--- config.mk ---
export PLATFORM = ihp-sg13g2
export DESIGN_NAME = align_pp_lanes
export DESIGN_NICKNAME = d
export VERILOG_FILES = /design/src/rtl/align_pp_lanes.sv
export SDC_FILE = /design/constraint.sdc
export NUM_CORES = 1
export LEC_CHECK = 0
export BUFFER_PORTS_ARGS = -buffer_cell sg13g2_buf_4
export CORE_MARGIN = 18
export CORE_UTILIZATION = 40
export DETAILED_ROUTE_END_ITERATION = 6
export GPL_ROUTABILITY_DRIVEN = 0
export MAX_ROUTING_LAYER = Metal4
export PLACE_DENSITY = 0.56
export SLEW_MARGIN = 20
export SYNTH_ARGS = -nofsm -noshare
export SYNTH_HDL_FRONTEND = slang
export SYNTH_SLANG_ARGS = --single-unit
export TNS_END_PERCENT = 30
--- constraint.sdc ---
create_clock -name i_clk -period 4.2 [get_ports i_clk]
set_input_delay 0.42 -clock i_clk [delete_from_list [all_inputs] [get_ports i_clk]]
set_output_delay 0.42 -clock i_clk [all_outputs]
set_load 0.01 [all_outputs]
--- src/rtl/align_pp_lanes.sv ---
// Two-stage pipeline that aligns signed partial-product lanes to the beat's maximum exponent.
// Optional per-lane sticky output is built when ALIGN_STICKY_EN is defined.
module align_pp_lanes #(
  parameter int LANES  = 4,
  parameter int MANT_W = 3,
  parameter int EXP_W  = 6,
  parameter int OUT_W  = 15,
  parameter int QF_W   = 5
) (
  input  logic                         i_clk,
  input  logic                         i_rst,
  input  logic                         i_valid,
  output logic                         o_ready,
  input  logic [LANES*(MANT_W+1)-1:0]  i_denorm_pp,
  input  logic [LANES*EXP_W-1:0]       i_exp,
  input  logic [LANES-1:0]             i_lane_en,
  input  logic [QF_W-1:0]              i_Q_frac,
  output logic                         o_valid,
  input  logic                         i_ready,
  output logic [LANES*OUT_W-1:0]       o_align_pp,
  output logic [EXP_W-1:0]             o_max_exp,
`ifdef ALIGN_STICKY_EN
  output logic [LANES-1:0]             o_sticky,
`endif
  output logic [QF_W-1:0]              o_Q_frac
);

  localparam int FW = OUT_W - 1;
  localparam logic [EXP_W:0] FW_LIM = (EXP_W+1)'(FW);

  function automatic logic [FW-1:0] align_field(input logic [MANT_W-1:0] mag,
                                                input logic [EXP_W-1:0]  diff);
    logic [FW-1:0] placed;
    placed = '0;
    placed[FW-1 -: MANT_W] = mag;
    if ({1'b0, diff} >= FW_LIM) return '0;
    return placed >> diff;
  endfunction

`ifdef ALIGN_STICKY_EN
  function automatic logic align_sticky(input logic [MANT_W-1:0] mag,
                                        input logic [EXP_W-1:0]  diff);
    logic [2*FW-1:0] wide;
    if ({1'b0, diff} >= FW_LIM) return |mag;
    wide = '0;
    wide[2*FW-1 -: MANT_W] = mag;
    wide = wide >> diff;
    return |wide[FW-1:0];
  endfunction
`endif

  function automatic logic signed [OUT_W-1:0] to_lane(input logic sign,
                                                      input logic [FW-1:0] field);
    logic signed [OUT_W-1:0] v;
    v = $signed({1'b0, field});
    return sign ? -v : v;
  endfunction

  logic                     vld_p1_q, vld_p1_d, vld_p2_q, vld_p2_d;
  logic [LANES-1:0]         sign_p1_q, sign_p1_d, en_p1_q, en_p1_d;
  logic [LANES*MANT_W-1:0]  mag_p1_q, mag_p1_d;
  logic [LANES*EXP_W-1:0]   diff_p1_q, diff_p1_d;
  logic [EXP_W-1:0]         maxe_p1_q, maxe_p1_d, maxe_p2_q, maxe_p2_d;
  logic [QF_W-1:0]          qf_p1_q, qf_p1_d, qf_p2_q, qf_p2_d;
  logic [LANES*OUT_W-1:0]   lanes_p2_q, lanes_p2_d;
`ifdef ALIGN_STICKY_EN
  logic [LANES-1:0]         sticky_p2_q, sticky_p2_d;
`endif
  logic [EXP_W-1:0]         max_exp_c;
  logic                     ld2, adv1, acc_in;

  assign ld2     = !vld_p2_q || i_ready;
  assign adv1    = vld_p1_q && ld2;
  assign o_ready = !i_rst && (!vld_p1_q || ld2);
  assign acc_in  = i_valid && o_ready;

  always_comb begin
    max_exp_c = '0;
    for (int k = 0; k < LANES; k++)
      if (i_lane_en[k] && (i_exp[k*EXP_W +: EXP_W] > max_exp_c))
        max_exp_c = i_exp[k*EXP_W +: EXP_W];
  end

  // Stage 1: capture lanes, exponent differences and beat maximum
  always_comb begin
    vld_p1_d  = acc_in ? 1'b1 : (adv1 ? 1'b0 : vld_p1_q);
    sign_p1_d = sign_p1_q;
    en_p1_d   = en_p1_q;
    mag_p1_d  = mag_p1_q;
    diff_p1_d = diff_p1_q;
    maxe_p1_d = maxe_p1_q;
    qf_p1_d   = qf_p1_q;
    if (acc_in) begin
      en_p1_d   = i_lane_en;
      maxe_p1_d = max_exp_c;
      qf_p1_d   = i_Q_frac;
      for (int k = 0; k < LANES; k++) begin
        sign_p1_d[k] = i_denorm_pp[k*(MANT_W+1) + MANT_W];
        mag_p1_d[k*MANT_W +: MANT_W] = i_denorm_pp[k*(MANT_W+1) +: MANT_W];
        diff_p1_d[k*EXP_W +: EXP_W]  = max_exp_c - i_exp[k*EXP_W +: EXP_W];
      end
    end
  end

  // Stage 2: shift, negate and mask disabled lanes
  always_comb begin
    vld_p2_d   = ld2 ? vld_p1_q : vld_p2_q;
    lanes_p2_d = lanes_p2_q;
    maxe_p2_d  = maxe_p2_q;
    qf_p2_d    = qf_p2_q;
`ifdef ALIGN_STICKY_EN
    sticky_p2_d = sticky_p2_q;
`endif
    if (adv1) begin
      maxe_p2_d = maxe_p1_q;
      qf_p2_d   = qf_p1_q;
      for (int k = 0; k < LANES; k++) begin
        lanes_p2_d[k*OUT_W +: OUT_W] = en_p1_q[k]
          ? to_lane(sign_p1_q[k], align_field(mag_p1_q[k*MANT_W +: MANT_W],
                                              diff_p1_q[k*EXP_W +: EXP_W]))
          : '0;
`ifdef ALIGN_STICKY_EN
        sticky_p2_d[k] = en_p1_q[k] &&
          align_sticky(mag_p1_q[k*MANT_W +: MANT_W], diff_p1_q[k*EXP_W +: EXP_W]);
`endif
      end
    end
  end

  always_ff @(posedge i_clk or posedge i_rst) begin
    if (i_rst) begin
      vld_p1_q   <= 1'b0;
      vld_p2_q   <= 1'b0;
      sign_p1_q  <= '0;
      en_p1_q    <= '0;
      mag_p1_q   <= '0;
      diff_p1_q  <= '0;
      maxe_p1_q  <= '0;
      qf_p1_q    <= '0;
      lanes_p2_q <= '0;
      maxe_p2_q  <= '0;
      qf_p2_q    <= '0;
`ifdef ALIGN_STICKY_EN
      sticky_p2_q <= '0;
`endif
    end else begin
      vld_p1_q   <= vld_p1_d;
      vld_p2_q   <= vld_p2_d;
      sign_p1_q  <= sign_p1_d;
      en_p1_q    <= en_p1_d;
      mag_p1_q   <= mag_p1_d;
      diff_p1_q  <= diff_p1_d;
      maxe_p1_q  <= maxe_p1_d;
      qf_p1_q    <= qf_p1_d;
      lanes_p2_q <= lanes_p2_d;
      maxe_p2_q  <= maxe_p2_d;
      qf_p2_q    <= qf_p2_d;
`ifdef ALIGN_STICKY_EN
      sticky_p2_q <= sticky_p2_d;
`endif
    end
  end

  assign o_valid    = vld_p2_q;
  assign o_align_pp = lanes_p2_q;
  assign o_max_exp  = maxe_p2_q;
  assign o_Q_frac   = qf_p2_q;
`ifdef ALIGN_STICKY_EN
  assign o_sticky   = sticky_p2_q;
`endif

endmodule

* Yosys cells after proc, flatten, opt, wreduce, memory -nomap -nowiden *
Cells that the tools add are included.

word-level totals
  register bits = 128
  bits in latches = 0
  RAM bits = 0
  ROM bits = 0
  output and inout port bits = 73
  logic and storage cells = 78
  memories = 0

cells by class
  add/sub/neg operators = 8
  multipliers = 0
  div/mod/pow operators = 0
  order comparisons = 8
  equal/unequal tests = 0
  shifts and indexed selects = 4
  mux-type cells = 34
  bitwise logic cells = 0
  reductions and logical operators = 13

operators by type and width
  operator            number
  $mux 14             12
  $mux 15             8
  $neg 14->15         4
  $shr 14x6->14       4
  $ge 6x4->1 const B  4
  $mux 6              4
  $sub 6x6->6         4
  $gt 6x6->1          3
  $mux 1              10
  $logic_and 1x1->1   7
  $gt 6x1->1 const B  1
  $logic_not 1->1     3
  $logic_or 1x1->1    2
  $reduce_bool 2->1   1

* Longest topological paths before layout *
Gate-level depths: netlist of the first run.

  word-level depth = 13
  mapped depth = 25
  depth with buffers taken out = 17

* Least setup slack after synthesis of the first run *
No wires, ideal clock.

  path type = input port to flip-flop
  start = input i_exp[10]
  end = register diff_p1_q[4]
  library setup time = 121 ps
  arrival = 2940 ps
  data required time = 4079 ps
  path slack = 1139 ps
  cell stages on the path = 23
  path buffers = 6
  cells stage by stage = buf_8 -> or2_1 -> a221oi_1 -> and3_1 -> a221oi_1 -> buf_4 -> buf_4 -> mux2_1 -> a22oi_1 -> or4_1 -> o21ai_1 -> nand3b_1 -> and3_1 -> buf_4 -> a21o_1 -> buf_8 -> a22oi_1 -> nor2_2 -> buf_8 -> a221oi_1 -> nor2_2 -> or4_1 -> nand3_1

on the way
  longest elaborated chain between the ends = 10

RTL lines
  item                    RTL line  source
  start: declaration      15        input logic [LANES*EXP_W-1:0] i_exp,
  $gt 6x6->1              80        if (i_lane_en[k] && (i_exp[k*EXP_W +: EXP_W] > max_exp_c))
  $logic_and 1x1->1       80
  $mux 6 *                80
  $gt 6x6->1              80
  $logic_and 1x1->1       80
  $mux 6 *                80
  $gt 6x6->1              80
  $logic_and 1x1->1       80
  $mux 6 *                80
  $sub 6x6->6 *           100       diff_p1_d[k*EXP_W +: EXP_W] = max_exp_c - i_exp[k*EXP_W +: EXP_W];
  end signal: assignment  152       diff_p1_q <= diff_p1_d;
  end: declaration        62        logic [LANES*EXP_W-1:0] diff_p1_q, diff_p1_d;

Mark *: on every way between the ends. The rest lies on a longest branch, timed or not.
A chain may end at the register's enable or synchronous reset.

* Final worst setup path of the first run *
  start = input i_lane_en[0]
  end = register diff_p1_q[11]

on the way
  longest elaborated chain between the ends = 12

RTL lines
  item                 RTL line  source
  start: declaration   16        input logic [LANES-1:0] i_lane_en,
  $logic_and 1x1->1 *  80
  $mux 6 *             80
  $gt 6x6->1           80
  $logic_and 1x1->1    80
  $mux 6 *             80
  $gt 6x6->1           80
  $logic_and 1x1->1    80
  $mux 6 *             80
  $gt 6x6->1           80
  $logic_and 1x1->1    80
  $mux 6 *             80
  $sub 6x6->6 *        100

Marks and branches as above.

==> results.txt, run 1 <==
- Clock skew on the completed layout was measured at just under 10 ps.
- Sequential cell area: roughly 6300 um^2
- Synthesized area per cell: 13.9 um^2
- The initial utilization of the core area, before any placement, comes to 0.404.
- Vias/cell: 6.19
* Clock Root Buffer: buf_8
- Crit-path max FO: 8
- Layout fillers: 2,403
* Count of cell types in the netlist: 35
* Max-cap violation count: 0
- Counting every sink on the clock net gives between 100 and 150.
- Synth area leader: dfrbpq_1
* Worst reg2reg path depth: 16
* Die outline area: between 50,000 and 60,000 um^2
* Clock network fraction of total power: 0.307
- Number of antenna repair diodes: 0
* Top-count cell post-synth: nand2_1
- Total nets after synthesis: 1,220
* Layout Utilization: 0.478
* Maximum root-to-sink buffer count: 3
- Maximum ir drop on the vdd rail: 3.93 mV
- In this run the power density over the cells is ~270 nW/um^2.
- Number of pins with negative max-slew slack in the final report: 0
- Setup total negative slack: 0 ps
* Part of the Yosys area used for sequential elements: 0.386
* Count of final setup violators: 0
* Number of hold buffers added after CTS: 0
- Number of hold violations in the final report: 0
* Transition time at the pin with the least slew margin: a little over 400 ps
- Traced cell by cell, the critical path runs through buf_4 -> inv_2 -> a221oi_1 -> and3_1 -> a221oi_1 -> buf_2 -> mux2_1 -> nor4_2 -> or3_1 -> nand3_1 -> nand2_2 -> a21o_1 -> a21o_1 -> buf_1 -> nand3b_1 -> nand3_1 -> nand3_1 -> a221oi_1 -> nor4_1 -> nand3b_1.
- In this run, CTS created clock tree buffers numbering 49.
- Of the total power, registers draw 0.424.
- Startpoint-to-endpoint class of the critical path: in -> reg
- Static timing analysis puts the maximum clock frequency at 0.296 GHz.
- Area share of the leading cell type in the synthesized netlist: 0.386
* Count of yosys warnings during synthesis: 1
- Post-CTS repair changed the size of 0 cells.
- Wire length of the first global-routing pass: 54.7 mm
- Setup repair after global routing left no endpoint under its margin.
* Synth Cell Area: roughly 16,000 um^2
- In this design, the stage delay of the slowest critical-path cell is 330 ps.
- Detailed placer's ending HPWL: roughly 28 mm
- Slowest CP cell: a221oi_1
- At the end of the flow, the number of nets in the layout was 1,371.
- Average routed wire per standard cell: 26.0 um
- Counting instances, the worst hold path has a depth of 3.
- Beginning of the worst hold path: i_denorm_pp[11]
- Result of the run: finished with violations
* Combinational fraction of design power: 0.270
- Residual DRC count: 0
- In this run the count of I/O pins placed on the die edge is 126.
- Counting flops and latches in the post-synthesis netlist gives roughly 130.
* Number of placement rows: between 50 and 60
* Endpoint arrival time on the critical path: 3620 ps
- Vias after detailed routing: 8,151
- The routed design has 34.2 mm of wire.
* H-tree level count: 5
- Flip-flop cell with the highest count after synthesis: dfrbpq_1
- Violation count after the first detailed-route iteration: 338
- Footprint of the multi-input gates: 8830 um^2
- The area growth from synthesis to layout is 18.5%.
- TritonCTS built the clock tree.
* Share of the cycle needed by the critical path after routing: 0.805
- For this design the static power due to leakage is 1440 nW.
- The die is 238 um tall.
- Required time of the worst setup path: 4440 ps
* Headroom to the max-slew limit: 0.836
- Core region area: slightly above 40,000 um^2
- Net Sw Power: 1.39 mW
* Class of the worst hold path: in -> reg
* Total routing resource utilization after global routing: 0.111
- Remaining global-route overflow: 0
- Pin count of the biggest net entering global routing: 17
* Fraction of power spent switching nets: 0.269
- The checks that failed: max-fanout violations.
- After synthesis, the most frequently instantiated cells are nand2_1 (195), o21ai_1 (146), dfrbpq_1 (128).
* Pre-antenna DRT Iters: 4
- Number of max-fanout violations in the final report: 1
- Buffers added to address setup during post-CTS repair amount to 0.
* Worst Hold Path EP: sign_p1_q[2]
- After clock tree synthesis, the clock-pin slew on the worst setup and hold paths is roughly 30 ps.
- Subtracting the final worst setup slack from the clock period gives around 3400 ps.
- CP startpoint kind: primary input
- The design received a total of 0 well taps at floorplan.
- Input and output buffers added on the ports amount to about 130.
* Ratio of cells with drive above 1 in the final layout: 0.144
- Worst-case register-to-register setup slack: 1960 ps
* Clock insertion delay at the later pin of the skew report: roughly 370 ps
- Critical path endpoint category: flop
- The startpoint identified for the worst register-to-register timing path is diff_p1_q[7].
* Total internal power: 3.78 mW
* Width of the die: between 200 and 250 um
- Via count of the first global-routing pass: 8,605
- Antenna-violating nets left: 0
- Syn Inst Count: around 1.2k
* Top cells by area, synth: dfrbpq_1 (39%), nand2_1 (8.7%), o21ai_1 (8.1%)
- Reg-to-reg endpoint: o_align_pp[28]
* Initial antenna violation count: 0
[sequential cells by signal, indices dropped and copies added (netlist names)]
| register | flops |
|---|---|
| sign_p1_q | 4 |
| qf_p1_q | 5 |
| vld_p1_q | 1 |
| o_valid | 1 |
| diff_p1_q | 24 |
| mag_p1_q | 12 |
| maxe_p1_q | 6 |
| o_Q_frac | 5 |
| en_p1_q | 4 |
| o_max_exp | 6 |
| o_align_pp | 60 |
[layout make-up]
type                       instances  share of cell area
clock buffer                      49              0.0780
multi-input combinational        883               0.458
inverter                          57              0.0163
sequential                       128               0.325
timing repair buffer             199               0.122
[power by group through the flow]
| stage | clock (mW) | combinational (mW) | sequential (mW) |
|---|---|---|---|
| 4_1_cts | 1.61 | 1.40 | 2.20 |
| 3_3_place_gp | 0 | 1.39 | 2.21 |
| 2_1_floorplan | 0 | 1.04 | 2.13 |
| 5_1_grt | 1.67 | 1.55 | 2.23 |
| 3_5_place_dp | 0 | 1.40 | 2.21 |
| 6_report | 1.59 | 1.39 | 2.19 |
[cells by family after synthesis]
kind of cell    after synthesis  share of synthesized area
mux                          56                     0.0625
flops                       128                      0.386
compound gates              269                      0.164
xor+xnor                     72                     0.0643
simple gates                486                      0.253
buf+inv                     156                     0.0714
[routing by layer]
metal	part of all wire	GRT usage	wire, um	vias up
Metal3	0.49	0.142	16800	96
Metal1	-	-	-	4330
Metal4	0.014	0	492	0
Metal2	0.49	0.182	16900	3725
Metal5	0	-	0	-
[worst max-delay path: cells and delay by family]
family	cells	cell delay, ps
multiplexers	1	210
AND/OR/NAND/NOR	10	1390
AO/OA/AOI/OAI	5	1030
buffers and inverters	4	580
[stage by stage]
stage	cells	setup WS [ps]	hold slack [ps]	power (mW)	cell area (um^2)
3_5_place_dp	1267	500	279	3.60	17800
5_1_grt	1316	516	183	5.45	19300
2_1_floorplan	1167	1140	262	3.17	16300
6_report	1316	819	208	5.17	19300
3_3_place_gp	1267	598	276	3.60	17800
4_1_cts	1316	867	166	5.21	19300
[worst max-delay path by stage]
stage,end,cells after the start,start,slack [ps]
2_1_floorplan,diff_p1_q[4],23,i_exp[10],1140
3_3_place_gp,diff_p1_q[11],20,i_lane_en[0],600
3_5_place_dp,diff_p1_q[11],20,i_lane_en[0],500
4_1_cts,diff_p1_q[11],20,i_lane_en[0],870
5_1_grt,diff_p1_q[11],20,i_lane_en[0],520
6_report,diff_p1_q[11],20,i_lane_en[0],820
[cells in the final DEF, fill, tap and decap left out, drive strengths merged]
cell	count
o21ai	146
a221oi	12
and4	3
buf	248
inv	57
xor2	21
nor2b	26
nor4	11
and2	29
a21oi	55
nand3b	5
nand2b	25
nand3	29
or3	5
mux2	56
xnor2	51
a21o	21
or2	17
nor2	96
nor3	20
or4	6
and3	7
nand4	11
nand2	196
a22oi	35
dfrbpq	128
Power figures use the tool's default switching activity.
==> inputs of run 2 (changes only) <==
--- a/config.mk
+++ b/config.mk
@@ -11,7 +11,7 @@
 export DETAILED_ROUTE_END_ITERATION = 6
 export GPL_ROUTABILITY_DRIVEN = 0
 export MAX_ROUTING_LAYER = Metal4
-export PLACE_DENSITY = 0.56
+export PLACE_DENSITY = 0.58
 export SLEW_MARGIN = 20
 export SYNTH_ARGS = -nofsm -noshare
 export SYNTH_HDL_FRONTEND = slang
==> constraint.sdc (replaced) <==
create_clock -name i_clk -period 3.08 [get_ports i_clk]
set_input_delay 0.308 -clock i_clk [delete_from_list [all_inputs] [get_ports i_clk]]
set_output_delay 0.308 -clock i_clk [all_outputs]
set_load 0.01 [all_outputs]
==> results.txt, run 2 (synthesized netlist as in run 1, its figures left out) <==
- Clock tree from TritonCTS: built
- Vias after detailed routing: 8,302
- The count of pins over their slew limit was 0.
- Data arrives at the worst endpoint at 3040 ps.
- Initial antenna violation count: 0
- Result of the run: finished with violations
* Maximum root-to-sink buffer count: 3
- The critical path in this run is classified as in -> reg.
- Pin count of the biggest net entering global routing: 17
- Pre-antenna DRT Iters: 4
* Required time of the worst setup path: 3320 ps
- Number of buffers added for setup after CTS: 0
- The region available for standard cell placement spans ~40,000 um^2.
- Counting the fill cells in the layout gives 2,437.
- The detail route stage leaves a number of antenna-violating nets equal to 0.
- Most common library cell in the layout ignoring fill and taps: nand2_1
- Die outline area: 56,500 um^2
- Violated checks: max-fanout violations
- Crit-path max FO: 8
- Vias/cell: between 6 and 7
* Sinks on the clock net: approximately 130
- For this run, the top clock speed supported by timing is 0.357 GHz.
- Headroom to the max-slew limit: 0.817
- After detailed routing, the average wire length per cell comes to around 25 um.
- After detailed routing, the number of remaining DRC violations is 0.
- After the last flow step, the layout net total stands at 1,420.
- Wire length of the first global-routing pass: 55.4 mm
- H-tree level count: 5
- The wire-length estimate of the detail-placed layout is approximately 28 mm.
- Die Ht: 238 um
- Setup repair after global routing left no endpoint under its margin.
- Clock insertion delay at the later pin of the skew report: 370 ps
- The completed layout was analyzed and its total power is 7.08 mW.
- In this run the count of I/O pins placed on the die edge is 126.
* Ratio of total power to cell area: 360 nW/um^2
* Violation count after the first detailed-route iteration: 362
- In the global route stage, overall resource usage came out at 0.112.
- In the layout the commonest cells are nand2_1 (195), o21ai_1 (146), dfrbpq_1 (128).
* Ratio of cells with drive above 1 in the final layout: 0.141
* Number of antenna repair diodes: 0
- The number of max-fanout violations in the final report is 1.
* Clock-pin slew reported for the worst setup and hold paths after clock tree synthesis: 30 ps
- Clock buffer count from CTS: a little under 50
- Max-cap violation count: 0
- Class of the worst hold path: in -> reg
- Transition time at the pin with the least slew margin: approximately 460 ps
* Share of the cycle needed by the critical path after routing: 0.910
* Well-Tap Cells: 0
* Count of final setup violators: 0
- Area growth from synthesis to layout: 20.9%
* Number of flip-flops in the largest register: 60
- Remaining global-route overflow: 0
- The analysis attributes to cell leakage a power of 1410 nW.
- STA classifies the critical path endpoint as a flop.
- Across the VDD grid, the largest voltage drop is 9.19 mV.
- The cell sitting at the root of the clock tree is a buf_8.
* Clock period minus final worst setup slack: roughly 2800 ps
- Total wire length: 34.5 mm
- Initial Utilization: 0.404
* Number of hold violations in the final report: 0
- Via count of the first global-routing pass: about 8.9k
* Setup total negative slack: 0 ps
- During placement, the flow inserted port buffers numbering 125.
- Tightest hold margin: between 100 and 150 ps
* CP startpoint kind: primary input
- Number of placement rows: 53
- The die is about 240 um wide.
* Worst-case clock skew: 8.11 ps
[run 2: cell count changes in the layout (fill, tap and decap cells not counted)]
cell / delta
buf_8: +1
buf_2: +1
buf_1: +46
buf_4: +1
[run 2: metrics by stage]
| step | area, um^2 | utilization | worst slack (ps) | instances |
|---|---|---|---|---|
| global route | 19700 | 0.488 | 8.28 | 1365 |
| CTS | 19700 | 0.488 | 300 | 1365 |
| detailed placement | 18200 | 0.450 | -75.8 | 1316 |
| global placement | 18200 | 0.450 | 3.10 | 1316 |
| finish | 19700 | 0.488 | 277 | 1365 |
| floorplan | 16300 | - | 131 | 1167 |
[run 2: worst max-delay path: stages]
cell,delay [ps]
buf_4,60
or2_1,100
a221oi_1,160
and3_1,160
buf_1,70
a21oi_1,110
mux2_1,150
a22oi_1,200
a21o_1,170
a22oi_1,120
a22oi_1,150
and3_1,180
a21o_1,120
buf_8,100
a21o_1,150
nand3_1,130
a221oi_1,230
nor2_2,100
or4_1,210
nand3_1,40
[run 2: worst paths after layout]
kind / end / slack (ps) / depth (start not counted) / startpoint
max: diff_p1_q[4] / 280 / 20 / i_exp[10]
min: sign_p1_q[2] / 100 / 3 / i_denorm_pp[11]
max reg2reg: o_align_pp[28] / 830 / 16 / diff_p1_q[6]
min reg2reg: o_align_pp[26] / 280 / 2 / o_align_pp[26]
max in group asynchronous: o_align_pp[13] / 1980 / 5 / i_rst
min in group asynchronous: o_align_pp[55] / 410 / 3 / i_rst
[run 2: final cells by class]
cell class,instances,area (um^2),share of cell area
Multi-Input combinational cell,883,8830,0.449
Sequential cell,128,6270,0.319
Inverter,57,314,0.0160
Clock buffer,49,1500,0.0765
Timing Repair Buffer,248,2730,0.139
[run 2: per-layer routing]
| metal | routed length [um] | global-route usage |
|---|---|---|
| Metal2 | 17200 | 0.182 |
| Metal3 | 17000 | 0.143 |
| Metal4 | 302 | 0 |
| Metal5 | 0 | - |
[run 2: power breakdown]
group	total (mW)	internal (mW)	switching (mW)
combinational	1.95	0.898	1.05
sequential	2.98	2.75	0.222
clock	2.15	1.54	0.615
total	7.08	5.19	1.89
[run 2: repair_timing]
| item | 4_1_cts | 5_1_grt |
|---|---|---|
| hold endpoints to repair | 0 | 0 |
| hold buffers | 0 | 0 |
| endpoints found under the setup margin | 0 | 2 |
| resized for setup | 0 | 0 |
==> inputs of run 3 (changes only) <==
--- a/config.mk
+++ b/config.mk
@@ -12,6 +12,7 @@
 export GPL_ROUTABILITY_DRIVEN = 0
 export MAX_ROUTING_LAYER = Metal4
 export PLACE_DENSITY = 0.58
+export RECOVER_POWER = 25
 export SLEW_MARGIN = 20
 export SYNTH_ARGS = -nofsm -noshare
 export SYNTH_HDL_FRONTEND = slang
==> results.txt, run 3 (synthesized netlist as in run 1, its figures left out) <==
* Ratio of cells with drive above 1 in the final layout: 0.141
* Detailed placer's ending HPWL: 27.9 mm
- Metal3 routed WL: approximately 17 mm
- Once detail routing completed, the nets flagged for antenna violations numbered 0.
* Initial Utilization: 0.404
* Wire length on Metal4: 299 um
- Across all layers, the routed design uses slightly above 8k vias.
- Core region area: between 40,000 and 50,000 um^2
- After clock tree synthesis, the setup repair step added 0 buffers.
- Crit-path max FO: 8
- Number of pins with negative max-slew slack in the final report: 0
- Clock-pin slew was measured on the worst setup and hold paths at around 30 ps.
* Number of buffers added on ports: 125
- Entering global routing, the biggest net connects 17 pins.
- Headroom to the max-slew limit came out at 0.817.
* Die outline area: 56,500 um^2
* Most common library cell in the layout ignoring fill and taps: nand2_1
- Compared with the post-synthesis result, the final layout area differs by 20.9%.
- Traced cell by cell, the critical path runs through buf_4 -> or2_1 -> a221oi_1 -> and3_1 -> buf_1 -> a21oi_1 -> mux2_1 -> a22oi_1 -> a21o_1 -> a22oi_1 -> a22oi_1 -> and3_1 -> a21o_1 -> buf_8 -> a21o_1 -> nand3_1 -> a221oi_1 -> nor2_2 -> or4_1 -> nand3_1.
- Of the total power, registers draw 0.420.
- Dividing the detail-routed wire length by the instance count gives 25.3 um.
- In this run the power spent charging and discharging nets is 1.89 mW.
- Transition time at the pin with the least slew margin: approximately 460 ps
- Initial antenna violation count: 0
- Fraction of power spent switching nets: 0.267
- Across the VDD grid, the largest voltage drop is 9.19 mV.
* Maximum root-to-sink buffer count: 3
- Ratio of total power to cell area: 360 nW/um^2
- Delay of the slowest critical-path stage: 230 ps
- The worst setup path is captured at a flop.
- Startpoint-to-endpoint class of the critical path: in -> reg
* Pre-antenna DRT Iters: 4
- On the final layout, the worst clock skew is 8.11 ps.
- The first global-routing pass estimated 55.4 mm of wire.
- Clock buffer count from CTS: 49
- 126 I/O pins were placed.
* Slowest CP cell: a221oi_1
- Total internal power: 5.19 mW
- The total count of hold-check failures in the final report is 0.
- Tap insertion was completed with 0 tapcells.
- CP startpoint kind: primary input
- Commonest non-fill, non-tap cells in the layout: nand2_1 (195), o21ai_1 (146), dfrbpq_1 (128)
- The routed design has 34.5 mm of wire.
- Reg-to-reg endpoint: o_align_pp[28]
* Die Ht: 238 um
- Clock tree from TritonCTS: built
- Class of the worst hold path: in -> reg
- The initialized floorplan defines 53 standard-cell rows.
- At the end of the flow the core is filled with cells to 0.488.
* Clock Root Buffer: buf_8
- Setup violations remaining at the end of the flow were counted as 0.
- After global routing the overflow that remains totals 0.
- Hold Crit Depth: 3
* Worst-case register-to-register setup slack: 830 ps
- Number of flip-flops in the largest register: 60
* Number of buffers and inverters on the critical path: 3
- Number of hold buffers added after CTS: 0
- Leakage power: ~1400 nW
- At the end of the flow, the number of nets in the layout was 1,420.
- Unrepaired setup endpoints after global routing: false
- After the first detailed-routing iteration, the DRC count stood at 362.
- Vias/cell: 6.09
- Number of antenna repair diodes: 0
- Share of the cycle needed by the critical path after routing: 0.910
* Endpoint arrival time on the critical path: 3050 ps
* Clock period minus final worst setup slack: 2800 ps
- Clock latency on the worst-skew pair, taken at its later pin, is approximately 370 ps.
* Cell family with the largest share of critical-path delay: compound AO/OA/AOI/OAI gates
* Worst R2R Start: diff_p1_q[6]
- The share of total power dissipated in the clock network is 0.304.
* Worst Hold Path EP: sign_p1_q[2]
- Width of the die: 238 um
* Required time of the worst setup path: ~3300 ps
- The share of total power dissipated in combinational logic is 0.276.
- Number of max-fanout violations in the final report: 1
- Via count of the first global-routing pass: roughly 9k
- Sinks on the clock net: between 100 and 150
- The final reports fail on max-fanout violations.
- Overall power consumption after layout is estimated at 7.08 mW.
- CTS resizes: 0
- Total routing resource utilization after global routing: 0.112
- In this run the most critical hold path is launched from i_denorm_pp[11].
- Routed length on Metal2: around 17 mm
* Result of the run: finished with violations
- H-tree level count: 5
- Worst reg2reg path depth: 16
- F_max: 0.357 GHz
- Max-cap violation count: 0
* Residual DRC count: 0
[run 3: changes by cell type in the layout (fill, tap and decap cells not counted)]
cell	delta
buf_4	-1
dlygate4sd2_1	+1
[run 3: stage by stage]
stage	std cells	cell area [um^2]	setup TNS, ps	setup WS [ps]	hold WS (ps)
after floorplan	1167	16300	0	131	262
after global placement	1316	18200	0	3.10	277
after detailed placement	1316	18200	-277	-75.8	278
after CTS	1365	19700	0	300	69.4
after global routing	1365	19700	0	8.28	66.3
final	1365	19700	0	276	100
[run 3: worst max-delay path by stage]
stage / startpoint / endpoint / slack, ps / depth (start not counted)
floorplan: i_exp[10] / diff_p1_q[4] / 130 / 23
global placement: i_exp[10] / diff_p1_q[4] / 3 / 20
detailed placement: i_exp[10] / diff_p1_q[11] / -80 / 20
CTS: i_exp[10] / diff_p1_q[11] / 300 / 20
global route: i_exp[10] / diff_p1_q[11] / 8 / 20
finish: i_exp[10] / diff_p1_q[4] / 280 / 20
[run 3: worst register-to-register path, delay by kind of cell, from the launching register on]
family | cells | stage delay, ps
flops | 1 | 270
compound gates | 5 | 500
simple gates | 10 | 1160
mux | 1 | 200
[run 3: power groups by stage]
stage	logic [mW]	clock network, mW	registers (mW)
floorplan	1.42	0	2.91
global placement	1.94	0	2.99
detailed placement	1.95	0	3.00
CTS	1.96	2.17	2.98
global route	2.18	2.26	3.02
finish	1.95	2.15	2.98
[run 3: cell type report]
type / instances / area [um^2]
clock buffers: 49 / 1500
fillers: 2437 / 20600
inverters: 57 / 314
multi-input cells: 883 / 8830
flip-flops and latches: 128 / 6270
repair buffers: 248 / 2730
[run 3: metal layers]
layer	track usage	part of all wire
Metal5	-	0
Metal4	0	0.0087
Metal2	0.182	0.50
Metal3	0.143	0.49
